The PDK used here is IHP SG13G2 with a modified .lib file: the timing, capacitance and power values were changed, while the .lef, .gds and wire RC files are unchanged. All results below are for the modified .lib, and differ from what the original PDK gives.

<file path="config.mk">
export PLATFORM = ihp-sg13g2
export DESIGN_NAME = alu_seq
export DESIGN_NICKNAME = d
export VERILOG_FILES = /design/src/rtl/alu_pkg.sv /design/src/rtl/alu_mul_iter.sv /design/src/rtl/alu_seq.sv
export SDC_FILE = /design/constraint.sdc
export NUM_CORES = 1
export LEC_CHECK = 0
export BUFFER_PORTS_ARGS = -buffer_cell sg13g2_buf_2
export CAP_MARGIN = 0
export CORE_ASPECT_RATIO = 1.2
export CORE_MARGIN = 24
export CORE_UTILIZATION = 50
export CTS_CLUSTER_DIAMETER = 80
export DETAILED_ROUTE_END_ITERATION = 6
export HOLD_SLACK_MARGIN = 0.1
export LIB_FILES = /design/modified/sg13g2_stdcell_typ_1p20V_25C.lib
export PLACE_DENSITY = 0.66
export SYNTH_ARGS = -nofsm -noshare
export SYNTH_HDL_FRONTEND = slang
export SYNTH_SLANG_ARGS = --single-unit
</file>
<file path="constraint.sdc">
create_clock -name Clock -period 3.7 [get_ports Clock]
set_input_delay 0.74 -clock Clock [delete_from_list [all_inputs] [get_ports Clock]]
set_output_delay 0.74 -clock Clock [all_outputs]
set_load 0.03 [all_outputs]
</file>
<file path="src/rtl/alu_pkg.sv">
// Shared opcode, state and flag-index definitions for the sequential ALU.
package alu_pkg;

  localparam logic [4:0] ALU_AND = 5'b00000;
  localparam logic [4:0] ALU_OR  = 5'b00001;
  localparam logic [4:0] ALU_XOR = 5'b00010;
  localparam logic [4:0] ALU_NOT = 5'b00011;
  localparam logic [4:0] ALU_ADD = 5'b00100;
  localparam logic [4:0] ALU_SUB = 5'b00101;
  localparam logic [4:0] ALU_SHL = 5'b00110;
  localparam logic [4:0] ALU_SHR = 5'b00111;
  localparam logic [4:0] ALU_SAR = 5'b01000;
  localparam logic [4:0] ALU_MUL = 5'b01001;

  typedef enum logic [1:0] {S_IDLE, S_MUL, S_DONE} state_e;

  localparam int unsigned FLAG_C    = 0;
  localparam int unsigned FLAG_N    = 1;
  localparam int unsigned FLAG_V    = 2;
  localparam int unsigned FLAG_Z    = 3;
  localparam int unsigned NUM_FLAGS = 4;

endpackage

</file>
<file path="src/rtl/alu_mul_iter.sv">
// Iterative shift-add unsigned multiplier: one partial product per cycle, Width cycles total.
module alu_mul_iter #(
  parameter int unsigned Width = 16
) (
  input  logic               clk_i,
  input  logic               rst_ni,
  input  logic               start_i,
  input  logic [Width-1:0]   a_i,
  input  logic [Width-1:0]   b_i,
  output logic               busy_o,
  output logic               done_o,
  output logic [2*Width-1:0] product_o
);

  localparam int unsigned CntW = $clog2(Width);
  localparam logic [CntW-1:0] LastCnt = CntW'(Width - 1);

  logic [Width-1:0]   mcand_q, mcand_d;
  logic [2*Width-1:0] acc_q, acc_d;
  logic [CntW-1:0]    cnt_q, cnt_d;
  logic               busy_q, busy_d;
  logic               done_q, done_d;
  logic [Width:0]     partial;

  always_comb begin
    mcand_d = mcand_q;
    acc_d   = acc_q;
    cnt_d   = cnt_q;
    busy_d  = busy_q;
    done_d  = done_q;
    // Upper half accumulates; multiplier bits drain out of the lower half.
    partial = {1'b0, acc_q[2*Width-1:Width]} + (acc_q[0] ? {1'b0, mcand_q} : '0);
    if (start_i) begin
      mcand_d = a_i;
      acc_d   = {{Width{1'b0}}, b_i};
      cnt_d   = '0;
      busy_d  = 1'b1;
      done_d  = 1'b0;
    end else if (busy_q) begin
      acc_d = {partial, acc_q[Width-1:1]};
      cnt_d = cnt_q + 1'b1;
      if (cnt_q == LastCnt) begin
        busy_d = 1'b0;
        done_d = 1'b1;
      end
    end
  end

  always_ff @(posedge clk_i) begin
    if (!rst_ni) begin
      mcand_q <= '0;
      acc_q   <= '0;
      cnt_q   <= '0;
      busy_q  <= 1'b0;
      done_q  <= 1'b0;
    end else begin
      mcand_q <= mcand_d;
      acc_q   <= acc_d;
      cnt_q   <= cnt_d;
      busy_q  <= busy_d;
      done_q  <= done_d;
    end
  end

  assign busy_o    = busy_q;
  assign done_o    = done_q;
  assign product_o = acc_q;

endmodule

</file>
<file path="src/rtl/alu_seq.sv">
// Handshaked ALU: single-cycle logic/arith/shift ops, iterative multiply, registered result and flags.
module alu_seq
  import alu_pkg::*;
#(
  parameter int unsigned WIDTH = 16,
  localparam int unsigned SHW = $clog2(WIDTH)
) (
  input  logic             Clock,
  input  logic             Reset_n,
  input  logic             InValid,
  output logic             InReady,
  input  logic [4:0]       Opcode,
  input  logic [WIDTH-1:0] OperandA,
  input  logic [WIDTH-1:0] OperandB,
  output logic             OutValid,
  input  logic             OutReady,
  output logic [WIDTH-1:0] Result,
  output logic             Carry,
  output logic             Negative,
  output logic             Overflow,
  output logic             Zero,
  output logic             Illegal
);

  localparam int unsigned Msb = WIDTH - 1;

  state_e                 state_q, state_d;
  logic [WIDTH-1:0]       res_q, res_d;
  logic [NUM_FLAGS-1:0]   flags_q, flags_d;
  logic                   illegal_q, illegal_d;

  logic                   accept, take, is_mul, mul_start, mul_busy, mul_done;
  logic [2*WIDTH-1:0]     mul_product;
  logic [SHW-1:0]         sh_amt;
  logic [WIDTH:0]         add_ext, sub_ext, shl_ext, shr_ext;
  logic signed [WIDTH:0]  sar_ext;
  logic [WIDTH-1:0]       alu_res;
  logic                   alu_c, alu_v, alu_ill;

  alu_mul_iter #(.Width(WIDTH)) u_mul (
    .clk_i    (Clock),
    .rst_ni   (Reset_n),
    .start_i  (mul_start),
    .a_i      (OperandA),
    .b_i      (OperandB),
    .busy_o   (mul_busy),
    .done_o   (mul_done),
    .product_o(mul_product)
  );

  always_comb begin
    sh_amt  = OperandB[SHW-1:0];
    add_ext = {1'b0, OperandA} + {1'b0, OperandB};
    sub_ext = {1'b0, OperandA} + {1'b0, ~OperandB} + {{WIDTH{1'b0}}, 1'b1};
    // Shifts carry one guard bit so the last bit shifted out lands in bit 0 / bit WIDTH.
    shl_ext = {1'b0, OperandA} << sh_amt;
    shr_ext = {OperandA, 1'b0} >> sh_amt;
    sar_ext = $signed({OperandA, 1'b0}) >>> sh_amt;
    alu_res = '0;
    alu_c   = 1'b0;
    alu_v   = 1'b0;
    alu_ill = 1'b0;
    case (Opcode)
      ALU_AND: alu_res = OperandA & OperandB;
      ALU_OR:  alu_res = OperandA | OperandB;
      ALU_XOR: alu_res = OperandA ^ OperandB;
      ALU_NOT: alu_res = ~OperandA;
      ALU_ADD: begin
        alu_res = add_ext[WIDTH-1:0];
        alu_c   = add_ext[WIDTH];
        alu_v   = (OperandA[Msb] == OperandB[Msb]) && (alu_res[Msb] != OperandA[Msb]);
      end
      ALU_SUB: begin
        alu_res = sub_ext[WIDTH-1:0];
        alu_c   = sub_ext[WIDTH];
        alu_v   = (OperandA[Msb] != OperandB[Msb]) && (alu_res[Msb] != OperandA[Msb]);
      end
      ALU_SHL: begin
        alu_res = shl_ext[WIDTH-1:0];
        alu_c   = shl_ext[WIDTH];
      end
      ALU_SHR: begin
        alu_res = shr_ext[WIDTH:1];
        alu_c   = shr_ext[0];
      end
      ALU_SAR: begin
        alu_res = sar_ext[WIDTH:1];
        alu_c   = sar_ext[0];
      end
      ALU_MUL: ;
      default: alu_ill = 1'b1;
    endcase
  end

  always_comb begin
    InReady   = Reset_n && ((state_q == S_IDLE) || ((state_q == S_DONE) && OutReady));
    accept    = InValid && InReady;
    take      = (state_q == S_DONE) && OutReady;
    is_mul    = (Opcode == ALU_MUL);
    mul_start = accept && is_mul;
    state_d   = state_q;
    res_d     = res_q;
    flags_d   = flags_q;
    illegal_d = illegal_q;
    if (accept && !is_mul) begin
      res_d           = alu_res;
      flags_d[FLAG_C] = alu_c;
      flags_d[FLAG_V] = alu_v;
      flags_d[FLAG_N] = alu_res[Msb];
      flags_d[FLAG_Z] = ~|alu_res;
      illegal_d       = alu_ill;
      state_d         = S_DONE;
    end else if (mul_start) begin
      state_d = S_MUL;
    end else if ((state_q == S_MUL) && mul_done && !mul_busy) begin
      res_d           = mul_product[WIDTH-1:0];
      flags_d[FLAG_C] = 1'b0;
      flags_d[FLAG_V] = |mul_product[2*WIDTH-1:WIDTH];
      flags_d[FLAG_N] = mul_product[Msb];
      flags_d[FLAG_Z] = ~|mul_product[WIDTH-1:0];
      illegal_d       = 1'b0;
      state_d         = S_DONE;
    end else if (take) begin
      state_d = S_IDLE;
    end
  end

  always_ff @(posedge Clock) begin
    if (!Reset_n) begin
      state_q   <= S_IDLE;
      res_q     <= '0;
      flags_q   <= '0;
      illegal_q <= 1'b0;
    end else begin
      state_q   <= state_d;
      res_q     <= res_d;
      flags_q   <= flags_d;
      illegal_q <= illegal_d;
    end
  end

  assign OutValid = (state_q == S_DONE);
  assign Result   = res_q;
  assign Carry    = flags_q[FLAG_C];
  assign Negative = flags_q[FLAG_N];
  assign Overflow = flags_q[FLAG_V];
  assign Zero     = flags_q[FLAG_Z];
  assign Illegal  = illegal_q;

endmodule

</file>
<file path="ihp-sg13g2_excerpts/config.mk">
# From ihp-sg13g2/config.mk (excerpt)
# A value set with ?= is a default, which the design's own settings replace.
export DONT_USE_CELLS += \
sg13g2_lgcp_1 \
sg13g2_sighold \
sg13g2_slgcp_1 \
sg13g2_dfrbp_2
export MIN_ROUTING_LAYER    ?= Metal2
export MAX_ROUTING_LAYER    ?= Metal5
</file>
<file path="ihp-sg13g2_excerpts/tech.lef">
# From ihp-sg13g2/lef/sg13g2_tech.lef (excerpt)
LAYER Metal2
  TYPE ROUTING ;
  DIRECTION VERTICAL ;
  PITCH 0.48 ;
  WIDTH 0.20 ;
END Metal2
LAYER Metal3
  TYPE ROUTING ;
  DIRECTION HORIZONTAL ;
  PITCH 0.42 ;
  WIDTH 0.20 ;
END Metal3
LAYER Metal4
  TYPE ROUTING ;
  DIRECTION VERTICAL ;
  PITCH 0.48 ;
  WIDTH 0.20 ;
END Metal4
LAYER Metal5
  TYPE ROUTING ;
  DIRECTION HORIZONTAL ;
  PITCH 0.42 ;
  WIDTH 0.20 ;
END Metal5
# From ihp-sg13g2/lef/sg13g2_stdcell.lef (excerpt)
SITE CoreSite
  CLASS CORE ;
  SIZE 0.48 BY 3.78 ;
END CoreSite
</file>
<file path="ihp-sg13g2_excerpts/setRC.tcl">
# From ihp-sg13g2/setRC.tcl (excerpt)
# kohm/um and pF/um, for estimates until the routed wires are extracted.
set_layer_rc -layer Metal2 -resistance 2.53519E-03 -capacitance 1.69121E-04
set_layer_rc -layer Metal3 -resistance 1.54329E-03 -capacitance 1.82832E-04
set_layer_rc -layer Metal4 -resistance 6.31424E-04 -capacitance 1.66454E-04
set_layer_rc -layer Metal5 -resistance 6.84051E-04 -capacitance 8.57431E-05
set_wire_rc -signal -resistance 2.07259E-03 -capacitance 1.73072E-04
set_wire_rc -clock -resistance 2.48603E-03 -capacitance 1.44812E-04
</file>
<file path="ihp-sg13g2_excerpts/modified/cells.lib">
/* modified .lib (not the original values) */
/* An excerpt, not the whole library; the values are the modified ones that the flow read. It holds,
   for a selection of cell families, the type with the most total area after synthesis of run 1. It
   also covers part of the worst setup path after synthesis of run 1. Some of that path's arcs have
   their delay table, with only the index points near the path's slews and loads. Of an arc's
   conditions, only those that set its delay on the path are kept. The other tables are samples, cut
   to their first index points. Other cells, attributes and tables are omitted. */
/* /design/modified/sg13g2_stdcell_typ_1p20V_25C.lib (modified) */
library (sg13g2_stdcell_typ_1p20V_25C) {
  delay_model : table_lookup;
  capacitive_load_unit (1,pf);
  leakage_power_unit : "1pW";
  time_unit : "1ns";
  voltage_unit : "1V";
  nom_voltage : 1.2;
  power_lut_template (POWER_7x7ds1) {
    variable_1 : input_transition_time;
    variable_2 : total_output_net_capacitance;
  }
  lu_table_template (TIMING_DELAY_7x7ds1) {
    variable_1 : input_net_transition;
    variable_2 : total_output_net_capacitance;
  }
  power_lut_template (passive_POWER_7x1ds1) {
    variable_1 : input_transition_time;
  }
  cell (sg13g2_a21oi_1) {
    area : 9.072;
    cell_leakage_power : 193.466;
    pin (Y) {
      direction : "output";
      function : "!((A1*A2)+B1)";
    }
    pin (A1) {
      direction : "input";
      capacitance : 0.00271253;
    }
    pin (A2) {
      direction : "input";
      capacitance : 0.00274454;
    }
    pin (B1) {
      direction : "input";
      capacitance : 0.00259046;
    }
  }
  cell (sg13g2_a22oi_1) {
    area : 10.8486;
    pin (Y) {
      direction : "output";
      function : "!((A1*A2)+(B1*B2))";
      timing () {
        related_pin : "B1";
        timing_sense : negative_unate;
        timing_type : combinational;
        when : "(A1 * !A2)";
        cell_rise (TIMING_DELAY_7x7ds1) {
          index_1 ("0.0186, 0.0966");
          index_2 ("0.001, 0.0234");
          values ( \
            "0.0302165, 0.100321", \
            "0.0464246, 0.11937" \
          );
        }
      }
    }
    pin (A1) {
      direction : "input";
      capacitance : 0.00279325;
    }
    pin (A2) {
      direction : "input";
      capacitance : 0.00278612;
    }
    pin (B1) {
      direction : "input";
      capacitance : 0.00273408;
    }
    pin (B2) {
      direction : "input";
      capacitance : 0.00271385;
    }
  }
  cell (sg13g2_and2_1) {
    area : 9.072;
    cell_leakage_power : 242.194;
    pin (X) {
      direction : "output";
      function : "(A*B)";
    }
    pin (A) {
      direction : "input";
      capacitance : 0.00279682;
    }
    pin (B) {
      direction : "input";
      capacitance : 0.00278973;
    }
  }
  cell (sg13g2_and4_1) {
    area : 14.5152;
    pin (X) {
      direction : "output";
      function : "(A*B*C*D)";
      timing () {
        related_pin : "D";
        timing_sense : positive_unate;
        timing_type : combinational;
        cell_rise (TIMING_DELAY_7x7ds1) {
          index_1 ("0.0186, 0.0966, 0.174");
          index_2 ("0.001, 0.0234, 0.039");
          values ( \
            "0.0851981, 0.135734, 0.163506", \
            "0.102248, 0.153017, 0.180711", \
            "0.11477, 0.166177, 0.193865" \
          );
        }
      }
    }
    pin (A) {
      direction : "input";
      capacitance : 0.00260675;
    }
    pin (B) {
      direction : "input";
      capacitance : 0.00274537;
    }
    pin (C) {
      direction : "input";
      capacitance : 0.00274031;
    }
    pin (D) {
      direction : "input";
      capacitance : 0.00274907;
    }
  }
  cell (sg13g2_buf_1) {
    area : 7.2576;
    cell_leakage_power : 140.103;
    pin (X) {
      direction : "output";
      function : "A";
      timing () {
        related_pin : "A";
        timing_sense : positive_unate;
        timing_type : combinational;
        cell_rise (TIMING_DELAY_7x7ds1) {
          index_1 ("0.0186, 0.0966");
          index_2 ("0.0234, 0.039, 0.0648");
          values ( \
            "0.0807205, 0.111224, 0.161573", \
            "0.10446, 0.135012, 0.185283" \
          );
        }
      }
    }
    pin (A) {
      direction : "input";
      capacitance : 0.00178808;
    }
  }
  cell (sg13g2_dfrbpq_1) {
    area : 48.9888;
    cell_leakage_power : 862.772;
    pin (Q) {
      direction : "output";
      function : "IQ";
      timing () {
        related_pin : "CLK";
        timing_sense : non_unate;
        timing_type : rising_edge;
        cell_rise (TIMING_DELAY_7x7ds1) {
          index_1 ("0.0186, 0.0966");
          index_2 ("0.001, 0.0234");
          values ( \
            "0.0984766, 0.13958", \
            "0.122146, 0.163612" \
          );
        }
      }
    }
    pin (CLK) {
      direction : "input";
      capacitance : 0.00218805;
      internal_power () {
        rise_power (passive_POWER_7x1ds1) {
          index_1 ("0.0186, 0.0966, 0.174");
          values ( \
            "0.00872697, 0.0084218, 0.00844265" \
          );
        }
      }
    }
    pin (D) {
      direction : "input";
      capacitance : 0.0011215;
    }
    pin (RESET_B) {
      direction : "input";
      capacitance : 0.00401846;
    }
    ff (IQ,IQN) {
      clear : "RESET_B'";
      clocked_on : "CLK";
      next_state : "D";
    }
  }
  cell (sg13g2_inv_1) {
    area : 5.4432;
    cell_leakage_power : 94.5048;
    pin (Y) {
      direction : "output";
      function : "!(A)";
      timing () {
        related_pin : "A";
        timing_sense : negative_unate;
        timing_type : combinational;
        cell_rise (TIMING_DELAY_7x7ds1) {
          index_1 ("0.0186, 0.0966");
          index_2 ("0.001, 0.0234");
          values ( \
            "0.0143953, 0.0594278", \
            "0.0278834, 0.0891653" \
          );
        }
      }
    }
    pin (A) {
      direction : "input";
      capacitance : 0.00298215;
    }
  }
  cell (sg13g2_mux2_1) {
    area : 18.144;
    cell_leakage_power : 325.167;
    pin (X) {
      direction : "output";
      function : "(!S*A0)+(S*A1)";
      timing () {
        related_pin : "A0";
        timing_sense : positive_unate;
        timing_type : combinational;
        cell_rise (TIMING_DELAY_7x7ds1) {
          index_1 ("0.0186, 0.0966");
          index_2 ("0.001, 0.0234");
          values ( \
            "0.0730967, 0.138437", \
            "0.105955, 0.171603" \
          );
        }
      }
    }
    pin (A0) {
      direction : "input";
      capacitance : 0.00247469;
    }
    pin (A1) {
      direction : "input";
      capacitance : 0.0025673;
    }
    pin (S) {
      direction : "input";
      capacitance : 0.00449478;
    }
  }
  cell (sg13g2_nand2_1) {
    area : 7.2576;
    cell_leakage_power : 134.868;
    pin (Y) {
      direction : "output";
      function : "!(A*B)";
    }
    pin (A) {
      direction : "input";
      capacitance : 0.00265506;
    }
    pin (B) {
      direction : "input";
      capacitance : 0.00273987;
    }
  }
  cell (sg13g2_nand4_1) {
    area : 10.8864;
    pin (Y) {
      direction : "output";
      function : "!(A*B*C*D)";
      timing () {
        related_pin : "C";
        timing_sense : negative_unate;
        timing_type : combinational;
        cell_fall (TIMING_DELAY_7x7ds1) {
          index_1 ("0.0186, 0.0966");
          index_2 ("0.001, 0.0234, 0.039");
          values ( \
            "0.0578085, 0.187693, 0.277123", \
            "0.0765332, 0.209584, 0.299319" \
          );
        }
      }
    }
    pin (A) {
      direction : "input";
      capacitance : 0.00264135;
    }
    pin (B) {
      direction : "input";
      capacitance : 0.00276951;
    }
    pin (C) {
      direction : "input";
      capacitance : 0.00278674;
    }
    pin (D) {
      direction : "input";
      capacitance : 0.00275939;
    }
  }
  cell (sg13g2_nor2_1) {
    area : 7.2576;
    cell_leakage_power : 203.992;
    pin (Y) {
      direction : "output";
      function : "!(A+B)";
      internal_power () {
        related_pin : "B";
        rise_power (POWER_7x7ds1) {
          index_1 ("0.0186, 0.0966");
          index_2 ("0.001, 0.0234");
          values ( \
            "0.00188939, 0.00224278", \
            "0.00181883, 0.00202853" \
          );
        }
      }
    }
    pin (A) {
      direction : "input";
      capacitance : 0.00325353;
    }
    pin (B) {
      direction : "input";
      capacitance : 0.00312339;
    }
  }
  cell (sg13g2_nor3_1) {
    area : 9.072;
    pin (Y) {
      direction : "output";
      function : "!(A+B+C)";
      timing () {
        related_pin : "A";
        timing_sense : negative_unate;
        timing_type : combinational;
        cell_fall (TIMING_DELAY_7x7ds1) {
          index_1 ("0.0186, 0.0966, 0.174");
          index_2 ("0.001, 0.0234, 0.039");
          values ( \
            "0.0169598, 0.0480068, 0.0684835", \
            "0.0359935, 0.0766605, 0.0985034", \
            "0.0472638, 0.0986889, 0.124045" \
          );
        }
      }
    }
    pin (A) {
      direction : "input";
      capacitance : 0.00322175;
    }
    pin (B) {
      direction : "input";
      capacitance : 0.00323382;
    }
    pin (C) {
      direction : "input";
      capacitance : 0.00310167;
    }
  }
  cell (sg13g2_o21ai_1) {
    area : 9.072;
    cell_leakage_power : 248.214;
    pin (Y) {
      direction : "output";
      function : "!((A1+A2)*B1)";
      timing () {
        related_pin : "A2";
        timing_sense : negative_unate;
        timing_type : combinational;
        cell_fall (TIMING_DELAY_7x7ds1) {
          index_1 ("0.0186, 0.0966");
          index_2 ("0.001, 0.0234, 0.039");
          values ( \
            "0.0251663, 0.0855507, 0.12663", \
            "0.040042, 0.107994, 0.149604" \
          );
        }
      }
      internal_power () {
        related_pin : "B1";
        rise_power (POWER_7x7ds1) {
          index_1 ("0.0186, 0.0966");
          index_2 ("0.001, 0.0234, 0.039");
          values ( \
            "0.00112199, 0.00146223, 0.00145718", \
            "0.00102038, 0.00130586, 0.00133168" \
          );
        }
      }
    }
    pin (A1) {
      direction : "input";
      capacitance : 0.00310183;
    }
    pin (A2) {
      direction : "input";
      capacitance : 0.00307335;
    }
    pin (B1) {
      direction : "input";
      capacitance : 0.00295286;
    }
  }
  cell (sg13g2_or2_1) {
    area : 9.072;
    cell_leakage_power : 145.917;
    pin (X) {
      direction : "output";
      function : "(A+B)";
    }
    pin (A) {
      direction : "input";
      capacitance : 0.00264156;
    }
    pin (B) {
      direction : "input";
      capacitance : 0.00245792;
    }
  }
  cell (sg13g2_or4_1) {
    area : 14.5152;
    pin (X) {
      direction : "output";
      function : "(A+B+C+D)";
      timing () {
        related_pin : "C";
        timing_sense : positive_unate;
        timing_type : combinational;
        cell_fall (TIMING_DELAY_7x7ds1) {
          index_1 ("0.0186, 0.0966");
          index_2 ("0.001, 0.0234");
          values ( \
            "0.149614, 0.227589", \
            "0.172679, 0.251229" \
          );
        }
      }
    }
    pin (A) {
      direction : "input";
      capacitance : 0.002769;
    }
    pin (B) {
      direction : "input";
      capacitance : 0.00267195;
    }
    pin (C) {
      direction : "input";
      capacitance : 0.0026369;
    }
    pin (D) {
      direction : "input";
      capacitance : 0.00254905;
    }
  }
  cell (sg13g2_tiehi) {
    area : 7.2576;
    cell_leakage_power : 134.713;
    pin (L_HI) {
      direction : "output";
      function : "1";
    }
  }
  cell (sg13g2_xnor2_1) {
    area : 14.5152;
    cell_leakage_power : 440.173;
    pin (Y) {
      direction : "output";
      function : "!(A^B)";
      timing () {
        related_pin : "A";
        timing_sense : non_unate;
        timing_type : combinational;
        cell_rise (TIMING_DELAY_7x7ds1) {
          index_1 ("0.0186, 0.0966, 0.174");
          index_2 ("0.001, 0.0234");
          values ( \
            "0.0533082, 0.182687", \
            "0.080299, 0.214211", \
            "0.0970663, 0.24144" \
          );
        }
      }
    }
    pin (A) {
      direction : "input";
      capacitance : 0.00427256;
    }
    pin (B) {
      direction : "input";
      capacitance : 0.00386712;
    }
  }
}
</file>
The following results are with the modified .lib, not the original.
# Use of the excerpt's cells after synthesis of run 1
synth_cell_usage:
  columns: ["cell", "count", "total_area_um2"]
  rows:
  - ["dfrbpq_1", 76, 3723.1]
  - ["nor2_1", 191, 1386.2]
  - ["o21ai_1", 137, 1242.9]
  - ["a21oi_1", 128, 1161.2]
  - ["mux2_1", 61, 1106.8]
  - ["nand2_1", 131, 950.7]
  - ["buf_1", 109, 791.1]
  - ["xnor2_1", 38, 551.6]
  - ["and2_1", 51, 462.7]
  - ["nor3_1", 42, 381.0]
  - ["nand4_1", 27, 293.9]
  - ["inv_1", 50, 272.2]
  - ["a22oi_1", 22, 238.7]
  - ["or2_1", 24, 217.7]
  - ["and4_1", 6, 87.1]
  - ["or4_1", 4, 58.1]
  - ["tiehi", 1, 7.3]
  - ["other types (20)", 266, 3307.7]
  - ["total", 1364, 16239.9]

# Cell delays on the worst setup path before layout of run 1
# Ideal clock, no wire load.
synth_path_start:
  path_kind: "input to register"
  port_arrival_ns: 0.7400
synth_path_arcs:
  columns: ["cell", "arc", "edge_in_out", "in_slew_ns", "fanout", "load_cap_pF", "arc_delay_ns"]
  rows:
  - ["buf_1", "A->X", "fall->fall", 0.0000, 5, 0.0122, 0.0507]
  - ["buf_2", "A->X", "fall->fall", 0.0328, 10, 0.0296, 0.0743]
  - ["inv_1", "A->Y", "fall->rise", 0.0401, 4, 0.0157, 0.0506]
  - ["buf_2", "A->X", "rise->rise", 0.0517, 10, 0.0367, 0.0889]
  - ["buf_2", "A->X", "rise->rise", 0.0594, 10, 0.0311, 0.0855]
  - ["buf_1", "A->X", "rise->rise", 0.0520, 10, 0.0328, 0.1093]
  - ["nor3_1", "A->Y", "rise->fall", 0.0992, 1, 0.0023, 0.0388]
  - ["a21o_1", "B1->X", "fall->fall", 0.0238, 1, 0.0026, 0.0514]
  - ["a22oi_1", "B1->Y", "fall->rise", 0.0141, 1, 0.0032, 0.0363]
  - ["o21ai_1", "A2->Y", "rise->fall", 0.0355, 1, 0.0026, 0.0328]
  - ["or4_1", "C->X", "fall->fall", 0.0289, 2, 0.0056, 0.1687]
  - ["nor4_1", "C->Y", "fall->rise", 0.0454, 1, 0.0029, 0.0782]
  - ["nand4_1", "D->Y", "rise->fall", 0.0696, 1, 0.0032, 0.0861]
  - ["nor3_1", "B->Y", "fall->rise", 0.0598, 1, 0.0028, 0.0615]
  - ["and4_1", "D->X", "rise->rise", 0.0480, 1, 0.0029, 0.0959]
  - ["nand4_1", "C->Y", "rise->fall", 0.0237, 1, 0.0026, 0.0684]
  - ["nand2_1", "A->Y", "fall->rise", 0.0551, 1, 0.0011, 0.0240]
synth_path_end:
  arrival_ns: 1.9413
  t_required_ns: 3.6278
  path_slack_ns: 1.6865

The following results are with the modified .lib, not the original.
==> reports/qor.csv, run 1 <==
metric,value,unit
status,finished with violations,
failing checks,max-fanout violations,
mux cell area share after synthesis,7.06,%
1st-pass router iterations,5,
CP startpoint,OperandB[0],
Mapped Area,16200,um2
arrival time of the worst setup path,2.45,ns
CTS sink cnt,76,
Tot Pwr,2.07,mW
Layout Nets,1540,
most frequent cells in the layout,"nor2_1 (191), o21ai_1 (137), nand2_1 (131), buf_1 (130), a21oi_1 (128)",
FF-to-FF setup slack,1.77,ns
Initial Util,51.3,%
Post-CTS Setup Inserts,0,
Worst Skew,0.00660,ns
post-synthesis simple-gate area fraction,31.5,%
Critical Path End Type,register,
Peak Freq,0.427,GHz
final setup vio count,0,
vias in the first global route,9283,
I/O Pins,64,
CTS Root Cell,buf_8,
"Seq/Total Area, Yosys",22.9,%
Syn Inst Count,1364,
share of layout cells above drive strength 1,6.13,%
DR WL/cell,27.7,um
"most common cell after layout, fill and taps aside",nor2_1,
cell area after layout,17600,um2
Via density,6.62,
via count,9938,
global-route wire length before repair,63.6,mm
Placer Congestion,0.606,
Metal3 GRT Util,14.8,%
max-fanout violation count,1,
die area,52200,um2
Crit Path Class,in2reg,
setup slack after layout,1.36,ns
post-place instance area,16800,um2
H-tree depth,4,
largest net degree at the start of global routing,17,
DRT antenna net count,0,
Skew-Pair Late Insertion Delay,0.18,ns
Pwr Density,118,nW/um2
Most used DFF post-synth,dfrbpq_1,
Final Slew Violations,0,
yosys warns,1,
"CTS clk-pin slew, worst paths",0.02,ns
Clock Tree Buf Depth,2,
"Req. time, crit path",3.81,ns
xor and xnor area share after synthesis,5.01,%
post-DP HPWL,33.9,mm
Ant. Diodes,0,
CTS tree,done,
Tcrit/Tclk final,63.2,%
RSZ-0062 raised after global routing,no,
Metal2 usage,27.3,%
Starting DRT DRC Count,803,
hold buffers post-CTS,0,
R2R cell count,15,
Placeable Area,31600,um2
Critical Path Source Type,input port,
area grow syn2layout,8.23,%
Hold Crit Class,reg2reg,
largest family of logic cells by synthesized area,simple AND/OR/NAND/NOR gates,
CTS buffer count,17,
Least-Margin Pin Slew,0.485,ns
die height,245,um
maximum fanout along the worst path,8,
Port Buffer Count,63,
Post-Place Worst Slack,1.25,ns
GR peak layer,Metal2,
Fillers,1934,
TNS Setup,0,ns
initial antenna violation count,0,
final hold viol count,0,
post-CTS resize count,0,
r2r endpoint,u_mul.product_o[29],
WHS Path Cells,2,
Hold Crit Endpoint,Illegal,
die width,213,um
Leak,2040,nW
Tap Count,0,
Slew HR,80.6,%
GRT Overall Usage,10.5,%
max_cap viols,0,
peak supply drop,4810,uV
Worst Hold Launch,Illegal,
compound-gate portion of the synthesized area,22.4,%
Synth Register Bits,76,
GR Metal4 Demand/Resource,1.25,%
RR Startpoint,u_mul.mcand_q[1],
Final min period,2.34,ns
final wirelength,41.6,mm
gr ovfl total,0,
Synth Area per Inst,11.9,um2
synth unique cells,37,
drt drc,0,
# rows,51,
==> state kept, by name, indices dropped and copies added, names as in the netlist <==
signal           flops
u_mul.cnt_q          4
Result              15
u_mul.mcand_q       16
state_q              2
u_mul.done_o         1
flags_q              4
u_mul.busy_o         1
Illegal              1
u_mul.product_o     32
==> critical path, cell delays in order <==
cell and delay, ns:
buf_2 0.05, buf_1 0.10, buf_1 0.11, buf_1 0.11
buf_1 0.13, buf_1 0.14, nand2b_1 0.07, nand2b_1 0.05
o21ai_1 0.05, a21oi_1 0.04, a21oi_1 0.02, a22oi_1 0.05
nand4_1 0.12, or2_1 0.13, nor4_1 0.12, nand4_1 0.12
nor3_1 0.08, and4_1 0.10, nand4_1 0.08, nand2_1 0.03
==> stage by stage <==
stage               hold WS, ns  util, %  std cells
floorplan                 0.162        -       1439
global placement          0.172     53.1       1480
detailed placement        0.181     53.1       1480
CTS                       0.184     55.5       1501
global route              0.196     55.5       1501
finish                    0.182     55.5       1501
==> final cells by class <==
type	instances	area, um2	area share, %
Multi-Input combinational cell	1084	10700	61.0
Tie cell	76	552	3.14
Sequential cell	76	3720	21.2
Inverter	51	279	1.59
Timing Repair Buffer	193	1520	8.62
Clock buffer	21	786	4.47
==> where the power goes <==
part	total, mW	switching [mW]	internal [mW]
clock	0.767	0.243	0.522
sequential	0.903	0.00625	0.897
combinational	0.401	0.262	0.138
==> synth_stat cells (38+ instances only) <==
library cell  count  area, um2
buf_1           109        791
inv_1            50        272
dfrbpq_1         76       3720
nand2_1         131        951
mux2_1           61       1110
nor2_1          191       1390
a21oi_1         128       1160
nor3_1           42        381
a221oi_1         46        668
nand3_1          47        426
o21ai_1         137       1240
and2_1           51        463
xnor2_1          38        552
==> logic make-up after synthesis <==
family	after synthesis
compound gates	359
xor+xnor	56
buf+inv	203
flops	76
mux	63
other cells	1
simple gates	606
==> how the worst max path moves through the flow <==
stage / cells past startpoint / slack, ns / to
finish: 20 / 1.36 / flags_q[3]
global route: 20 / 1.28 / flags_q[3]
CTS: 20 / 1.43 / flags_q[3]
detailed placement: 20 / 1.25 / flags_q[3]
global placement: 20 / 1.30 / flags_q[3]
floorplan: 17 / 1.69 / flags_q[3]
==> metal layers <==
| layer | routed length (um) | part of all wire [%] | vias to the layer above |
|---|---|---|---|
| Metal3 | 16500 | 40 | 458 |
| Metal1 | - | - | 4958 |
| Metal2 | 21200 | 51 | 4520 |
| Metal4 | 3970 | 9.5 | 2 |
| Metal5 | 4 | 0.0096 | - |
Note: power is estimated with default switching activity, not from simulation.
==> run 2: changes to the inputs <==
- ABC_AREA: unset -> 1
- PLACE_DENSITY: 0.66 -> 0.67
- clock period: 3.7 -> 2.33 ns (I/O delays scaled with it)
The following results are with the modified .lib, not the original.
==> reports/qor.csv, run 2 <==
metric,value,unit,change
hold buffers post-CTS,0,,unchanged
I/O Pins,64,,unchanged
die area,45000,um2,-14%
die width,198,um,-6.9%
Worst Skew,0.00686,ns,+0.000258 ns
global-route wire length before repair,53.9,mm,-15%
Tap Count,0,,unchanged
TNS Setup,0,ns,unchanged
most frequent cells in the layout,"nor2_1 (244), a21oi_1 (183), inv_1 (160), nand2_1 (114), o21ai_1 (81)",,
die height,228,um,-7.2%
H-tree depth,4,,unchanged
final hold viol count,0,,unchanged
Tcrit/Tclk final,74.1,%,
"CTS clk-pin slew, worst paths",0.02,ns,about the same
Starting DRT DRC Count,756,,-5.9%
Final Slew Violations,0,,unchanged
Critical Path End Type,register,,
Synth Area per Inst,11.2,um2,-6.1%
cell type with the highest aggregate area in the netlist,dfrbpq_1,,
Layout Nets,1408,,-8.6%
Mapped Area,13500,um2,-17%
via count,8642,,-13%
drt drc,0,,unchanged
Post-CTS Setup Inserts,0,,unchanged
Fillers,1592,,-18%
Slew HR,87.4,%,+6.8 points
Least-Margin Pin Slew,0.315,ns,-0.171 ns
post-synth top area share,27.7,%,+4.7 points
gr ovfl total,0,,unchanged
peak supply drop,3450,uV,-28%
"Req. time, crit path",2.43,ns,-1.38 ns
initial antenna violation count,0,,unchanged
"Seq/Total Area, Yosys",27.7,%,+4.7 points
synth unique cells,37,,unchanged
Pwr Density,205,nW/um2,+74%
arrival time of the worst setup path,1.83,ns,-0.62 ns
max_cap viols,0,,unchanged
# rows,46,,-9.8%
1st-pass router iterations,5,,unchanged
max-fanout violation count,1,,unchanged
Most used DFF post-synth,dfrbpq_1,,
Initial Util,51.7,%,+0.38 points
maximum fanout along the worst path,8,,unchanged
Via density,6.31,,-4.7%
Commonest cells post-synth,"nor2_1 (244), a21oi_1 (183), inv_1 (160)",,
failing checks,max-fanout violations,,
Peak Freq,0.579,GHz,
Largest register FFs,32,,unchanged
Synth Register Bits,76,,unchanged
most numerous cell in the Yosys netlist,nor2_1,,
vias in the first global route,8176,,-12%
share of layout cells above drive strength 1,9.79,%,+3.7 points
Ant. Diodes,0,,unchanged
CTS Root Cell,buf_8,,
top post-synthesis cells by area,"dfrbpq_1 (28%), nor2_1 (13%), a21oi_1 (12%)",,
largest net degree at the start of global routing,17,,unchanged
status,finished with violations,,
CTS sink cnt,76,,unchanged
"most common cell after layout, fill and taps aside",nor2_1,,
Placer Congestion,0.548,,-9.7%
yosys warns,1,,unchanged
Clock Tree Buf Depth,2,,unchanged
final setup vio count,0,,unchanged
Syn Inst Count,1204,,-12%
final wirelength,35.1,mm,-16%
RSZ-0062 raised after global routing,no,,
area grow syn2layout,12.1,%,
post-DP HPWL,29.4,mm,-13%
DRT antenna net count,0,,unchanged
Tot Pwr,3.10,mW,+50%
Placeable Area,26000,um2,-18%
Leak,1580,nW,-23%
post-CTS resize count,0,,unchanged
CTS buffer count,17,,unchanged
Final min period,1.73,ns,
Critical Path Source Type,input port,,
Crit Path Class,in2reg,,
GRT Overall Usage,10.5,%,-0.020 points
CTS tree,done,,
Port Buffer Count,63,,unchanged
DR WL/cell,25.6,um,-7.5%
Skew-Pair Late Insertion Delay,0.18,ns,about the same
Hold Crit Class,reg2reg,,
run 2: changes by cell type after synthesis, moves of 35 or more:
cell and delta:
a21oi_1 +55, and2_1 -35, buf_1 -57, inv_1 +110
mux2_1 -57, nor2_1 +53, o21ai_1 -56
run 2: layer usage:
layer / vias to the layer above / GRT usage (%) / routed length (um)
Metal1: 4278 / - / -
Metal2: 3935 / 26.5 / 17000
Metal3: 425 / 15.8 / 14800
Metal4: 4 / 0.879 / 3230
Metal5: - / 0 / 41
run 2: cell type report:
type | instances | area (um2) | share of cell area (%)
multi-input combinational | 885 | 7930 | 52.5
timing repair buffer | 142 | 1140 | 7.58
tie | 76 | 552 | 3.65
inverter | 169 | 962 | 6.37
sequential | 76 | 3720 | 24.7
clock buffer | 21 | 786 | 5.20
run 2: cells by family (layout without fill, tap and decap cells):
group	Yosys count	count (layout)	share of synthesized area [%]
AOI/OAI and AO/OA	336	336	24.7
xor gates and xnor gates	17	17	1.83
DFF	76	76	27.7
other	1	76	0.0539
muxes	4	4	0.539
and+or+nand+nor	528	528	31.8
buffers and inverters	242	332	13.4
run 2: critical path: stages:
cell and delay, ns:
buf_2 0.05, buf_1 0.13, buf_1 0.15, nor2_1 0.05, nor2_1 0.05, mux2_1 0.11
inv_1 0.03, nand2_1 0.03, a22oi_1 0.02, inv_1 0.03, nor2_1 0.02, nor2_1 0.04
nand2_1 0.09, nor3_1 0.09, nand3_1 0.07, nor2_1 0.04, nand3_1 0.06, nand2b_1 0.07
nor3_1 0.05, nand2_1 0.05, nor2_2 0.04, nand2_2 0.03, nor2b_2 0.03, nand2_2 0.03
a21oi_2 0.02
run 2: stage by stage:
step | instance area, um2 | hold slack [ns] | utilization (%) | std cells | worst slack, ns
2_1_floorplan | 14000 | 0.167 | - | 1279 | 0.706
3_3_place_gp | 14300 | 0.173 | 55.0 | 1348 | 0.445
3_5_place_dp | 14300 | 0.174 | 55.0 | 1348 | 0.441
4_1_cts | 15100 | 0.178 | 58.0 | 1369 | 0.635
5_1_grt | 15100 | 0.187 | 58.0 | 1369 | 0.488
6_report | 15100 | 0.176 | 58.0 | 1369 | 0.603
run 2: report_power, final:
| part | internal, mW | switching (mW) | total [mW] |
|---|---|---|---|
| sequential | 1.42 | 0.00823 | 1.43 |
| combinational | 0.136 | 0.350 | 0.486 |
| clock | 0.828 | 0.353 | 1.18 |
| total | 2.38 | 0.712 | 3.10 |
run 2: path summary, 6_finish.rpt:
| path | from | to | slack, ns | cells after the start |
|---|---|---|---|---|
| worst max-delay path | OperandB[0] | flags_q[3] | 0.60 | 25 |
| worst min-delay path | flags_q[0] | flags_q[0] | 0.18 | 2 |
| worst max register to register | state_q[1] | flags_q[3] | 1.00 | 21 |
| worst min register to register | flags_q[0] | flags_q[0] | 0.18 | 2 |
==> run 3: changes to the inputs <==
- PLACE_DENSITY: 0.67 -> 0.69
- clock period: 2.33 -> 1.48 ns (I/O delays scaled with it)
The following results are with the modified .lib, not the original.
==> reports/qor.csv, run 3 (same netlist as run 2, synthesis figures left out) <==
metric,value,unit,change
RSZ-0062 raised after global routing,yes,,
cell area after layout,16500,um2,+9.5%
combinational share of power,17.5,%,+1.8 points
H-tree depth,4,,unchanged
"Critical Path, Cell by Cell",buf_2 -> inv_1 -> buf_1 -> nor2_1 -> inv_1 -> nor2_1 -> nor2_2 -> nor2_2 -> o21ai_1 -> a21oi_1 -> nor4_1 -> nand2_1 -> nor3_1 -> nand3_1 -> nor2_1 -> nand3_1 -> nand2b_1 -> nor3_1 -> nand2_1 -> nor2_2 -> nand2_2 -> nor2b_2 -> nand2_2 -> a21oi_2,,
Worst Skew,0.00592,ns,-0.000946 ns
Top delay family on crit path,simple AND/OR/NAND/NOR gates,,
Placer Congestion,0.571,,+4.2%
Tcrit/Tclk final,94.3,%,
GRT Overall Usage,11.0,%,+0.51 points
Pwr Density,302,nW/um2,+47%
Via density,5.88,,-6.9%
Net Sw Frac,23.4,%,+0.42 points
Least-Margin Pin Slew,0.165,ns,-0.149 ns
Pint,3.82,mW,+60%
# rows,46,,unchanged
CTS sink cnt,76,,unchanged
final core occ,63.5,%,+5.5 points
die height,228,um,unchanged
Final min period,1.39,ns,
P_sw,1.17,mW,+64%
Final Slew Violations,0,,unchanged
final hold viol count,0,,unchanged
Layout Cells excl Fill,1557,,+14%
failing checks,max-fanout violations,,
RR Startpoint,state_q[1],,
Layout Nets,1596,,+13%
Skew-Pair Late Insertion Delay,0.18,ns,about the same
vias in the first global route,8639,,+5.7%
Crit Path Class,in2reg,,
maximum fanout along the worst path,6,,-2
global-route wire length before repair,56.5,mm,+5.0%
Peak Freq,0.717,GHz,
peak supply drop,6320,uV,+83%
CP max stage delay,0.11,ns,-0.04 ns
post-DP HPWL,31.3,mm,+6.3%
max-fanout violation count,1,,unchanged
CTS buffer count,17,,unchanged
share of layout cells above drive strength 1,10.6,%,+0.81 points
Buf/Inv on CP,4,,-1
DR WL/cell,23.6,um,-7.8%
1st-pass router iterations,4,,-1
Starting DRT DRC Count,698,,-7.7%
Worst Hold Launch,Illegal,,
arrival time of the worst setup path,1.50,ns,-0.33 ns
die area,45000,um2,unchanged
Initial Util,51.7,%,unchanged
max_cap viols,0,,unchanged
"CTS clk-pin slew, worst paths",0.02,ns,about the same
post-place instance area,15700,um2,+9.8%
FF-to-FF setup slack,0.14,ns,-0.86 ns
"most common cell after layout, fill and taps aside",nor2_1,,
Critical Path Source Type,input port,,
Critical Path End Type,register,,
Hold Crit Class,reg2reg,,
Slew HR,93.4,%,+6.0 points
via count,9149,,+5.9%
CTS tree,done,,
most frequent cells in the layout,"nor2_1 (244), buf_1 (237), a21oi_1 (182), inv_1 (160), nand2_1 (114)",,
CTS Root Cell,buf_8,,
Port Buffer Count,63,,unchanged
DP Cell Count,1534,,+14%
initial antenna violation count,0,,unchanged
Ant. Diodes,0,,unchanged
TNS Setup,0,ns,unchanged
slowest CP cell,nor4_1,,
area grow syn2layout,22.7,%,
die width,198,um,unchanged
Clock Tree Buf Depth,2,,unchanged
CP startpoint,Opcode[2],,
sequential group share of total power,45.1,%,-1.0 points
Leak,1380,nW,-12%
DRT antenna net count,0,,unchanged
largest net degree at the start of global routing,17,,unchanged
Tap Count,0,,unchanged
drt drc,0,,unchanged
status,finished with violations,,
Placeable Area,26000,um2,unchanged
final wirelength,36.8,mm,+4.9%
I/O Pins,64,,unchanged
clock share of power,37.4,%,-0.8 points
gr ovfl total,0,,unchanged
Largest register FFs,32,,unchanged
"Req. time, crit path",1.59,ns,-0.84 ns
final setup vio count,0,,unchanged
## run 3: cell count changes in the layout (fill, tap and decap cells not counted)
cell / previous run / this run
buf_1: 79 / 237
buf_2: 67 / 96
a21oi_1: 183 / 182
a21oi_2: 17 / 18
buf_4: 0 / 1
## run 3: per-layer routing
layer | share of wire (%) | track usage (%) | wire (um) | vias up
Metal2 | 48 | 28.6 | 17800 | 4054
Metal1 | - | - | - | 4650
Metal3 | 40 | 15.5 | 14800 | 443
Metal4 | 11 | 1.43 | 4130 | 2
Metal5 | 0.13 | 0 | 46 | -
## run 3: timing repair
item	4_1_cts	5_1_grt
resized for setup	0	3
setup endpoints to repair	0	3
hold buffers	0	0
setup buffers	0	2
## run 3: power groups by stage
stage	Combinational [mW]	Clock, mW	Sequential, mW
floorplan	0.515	0	2.27
global placement	0.842	0	2.26
detailed placement	0.850	0	2.26
CTS	0.853	1.89	2.25
global route	0.970	1.97	2.25
finish	0.875	1.87	2.25
## run 3: layout make-up
class / count / area (um2)
multi-input combinational: 885 / 7930
timing repair buffer: 330 / 2570
sequential: 76 / 3720
fill: 1516 / 9510
clock buffer: 21 / 786
inverter: 169 / 962
tie: 76 / 552
## run 3: path summary, 6_finish.rpt
check | to | cells past startpoint
worst max-delay path | flags_q[3] | 24
worst min-delay path | Illegal | 2
worst max register to register | flags_q[3] | 22
worst min register to register | Illegal | 2
## run 3: through the flow
stage          power (mW)  worst slack [ns]  hold slack, ns
3_5_place_dp         3.11           -0.0831           0.175
6_report             4.99            0.0851           0.177
2_1_floorplan        2.79            0.0256           0.167
3_3_place_gp         3.10           -0.0855           0.173
5_1_grt              5.19          -0.00471           0.187
4_1_cts              5.00             0.105           0.179
## run 3: tightest hold or removal path: stages (launching register included)
cell and delay (ns):
dfrbpq_1 0.10, nand2_1 0.03, a21oi_1 0.03
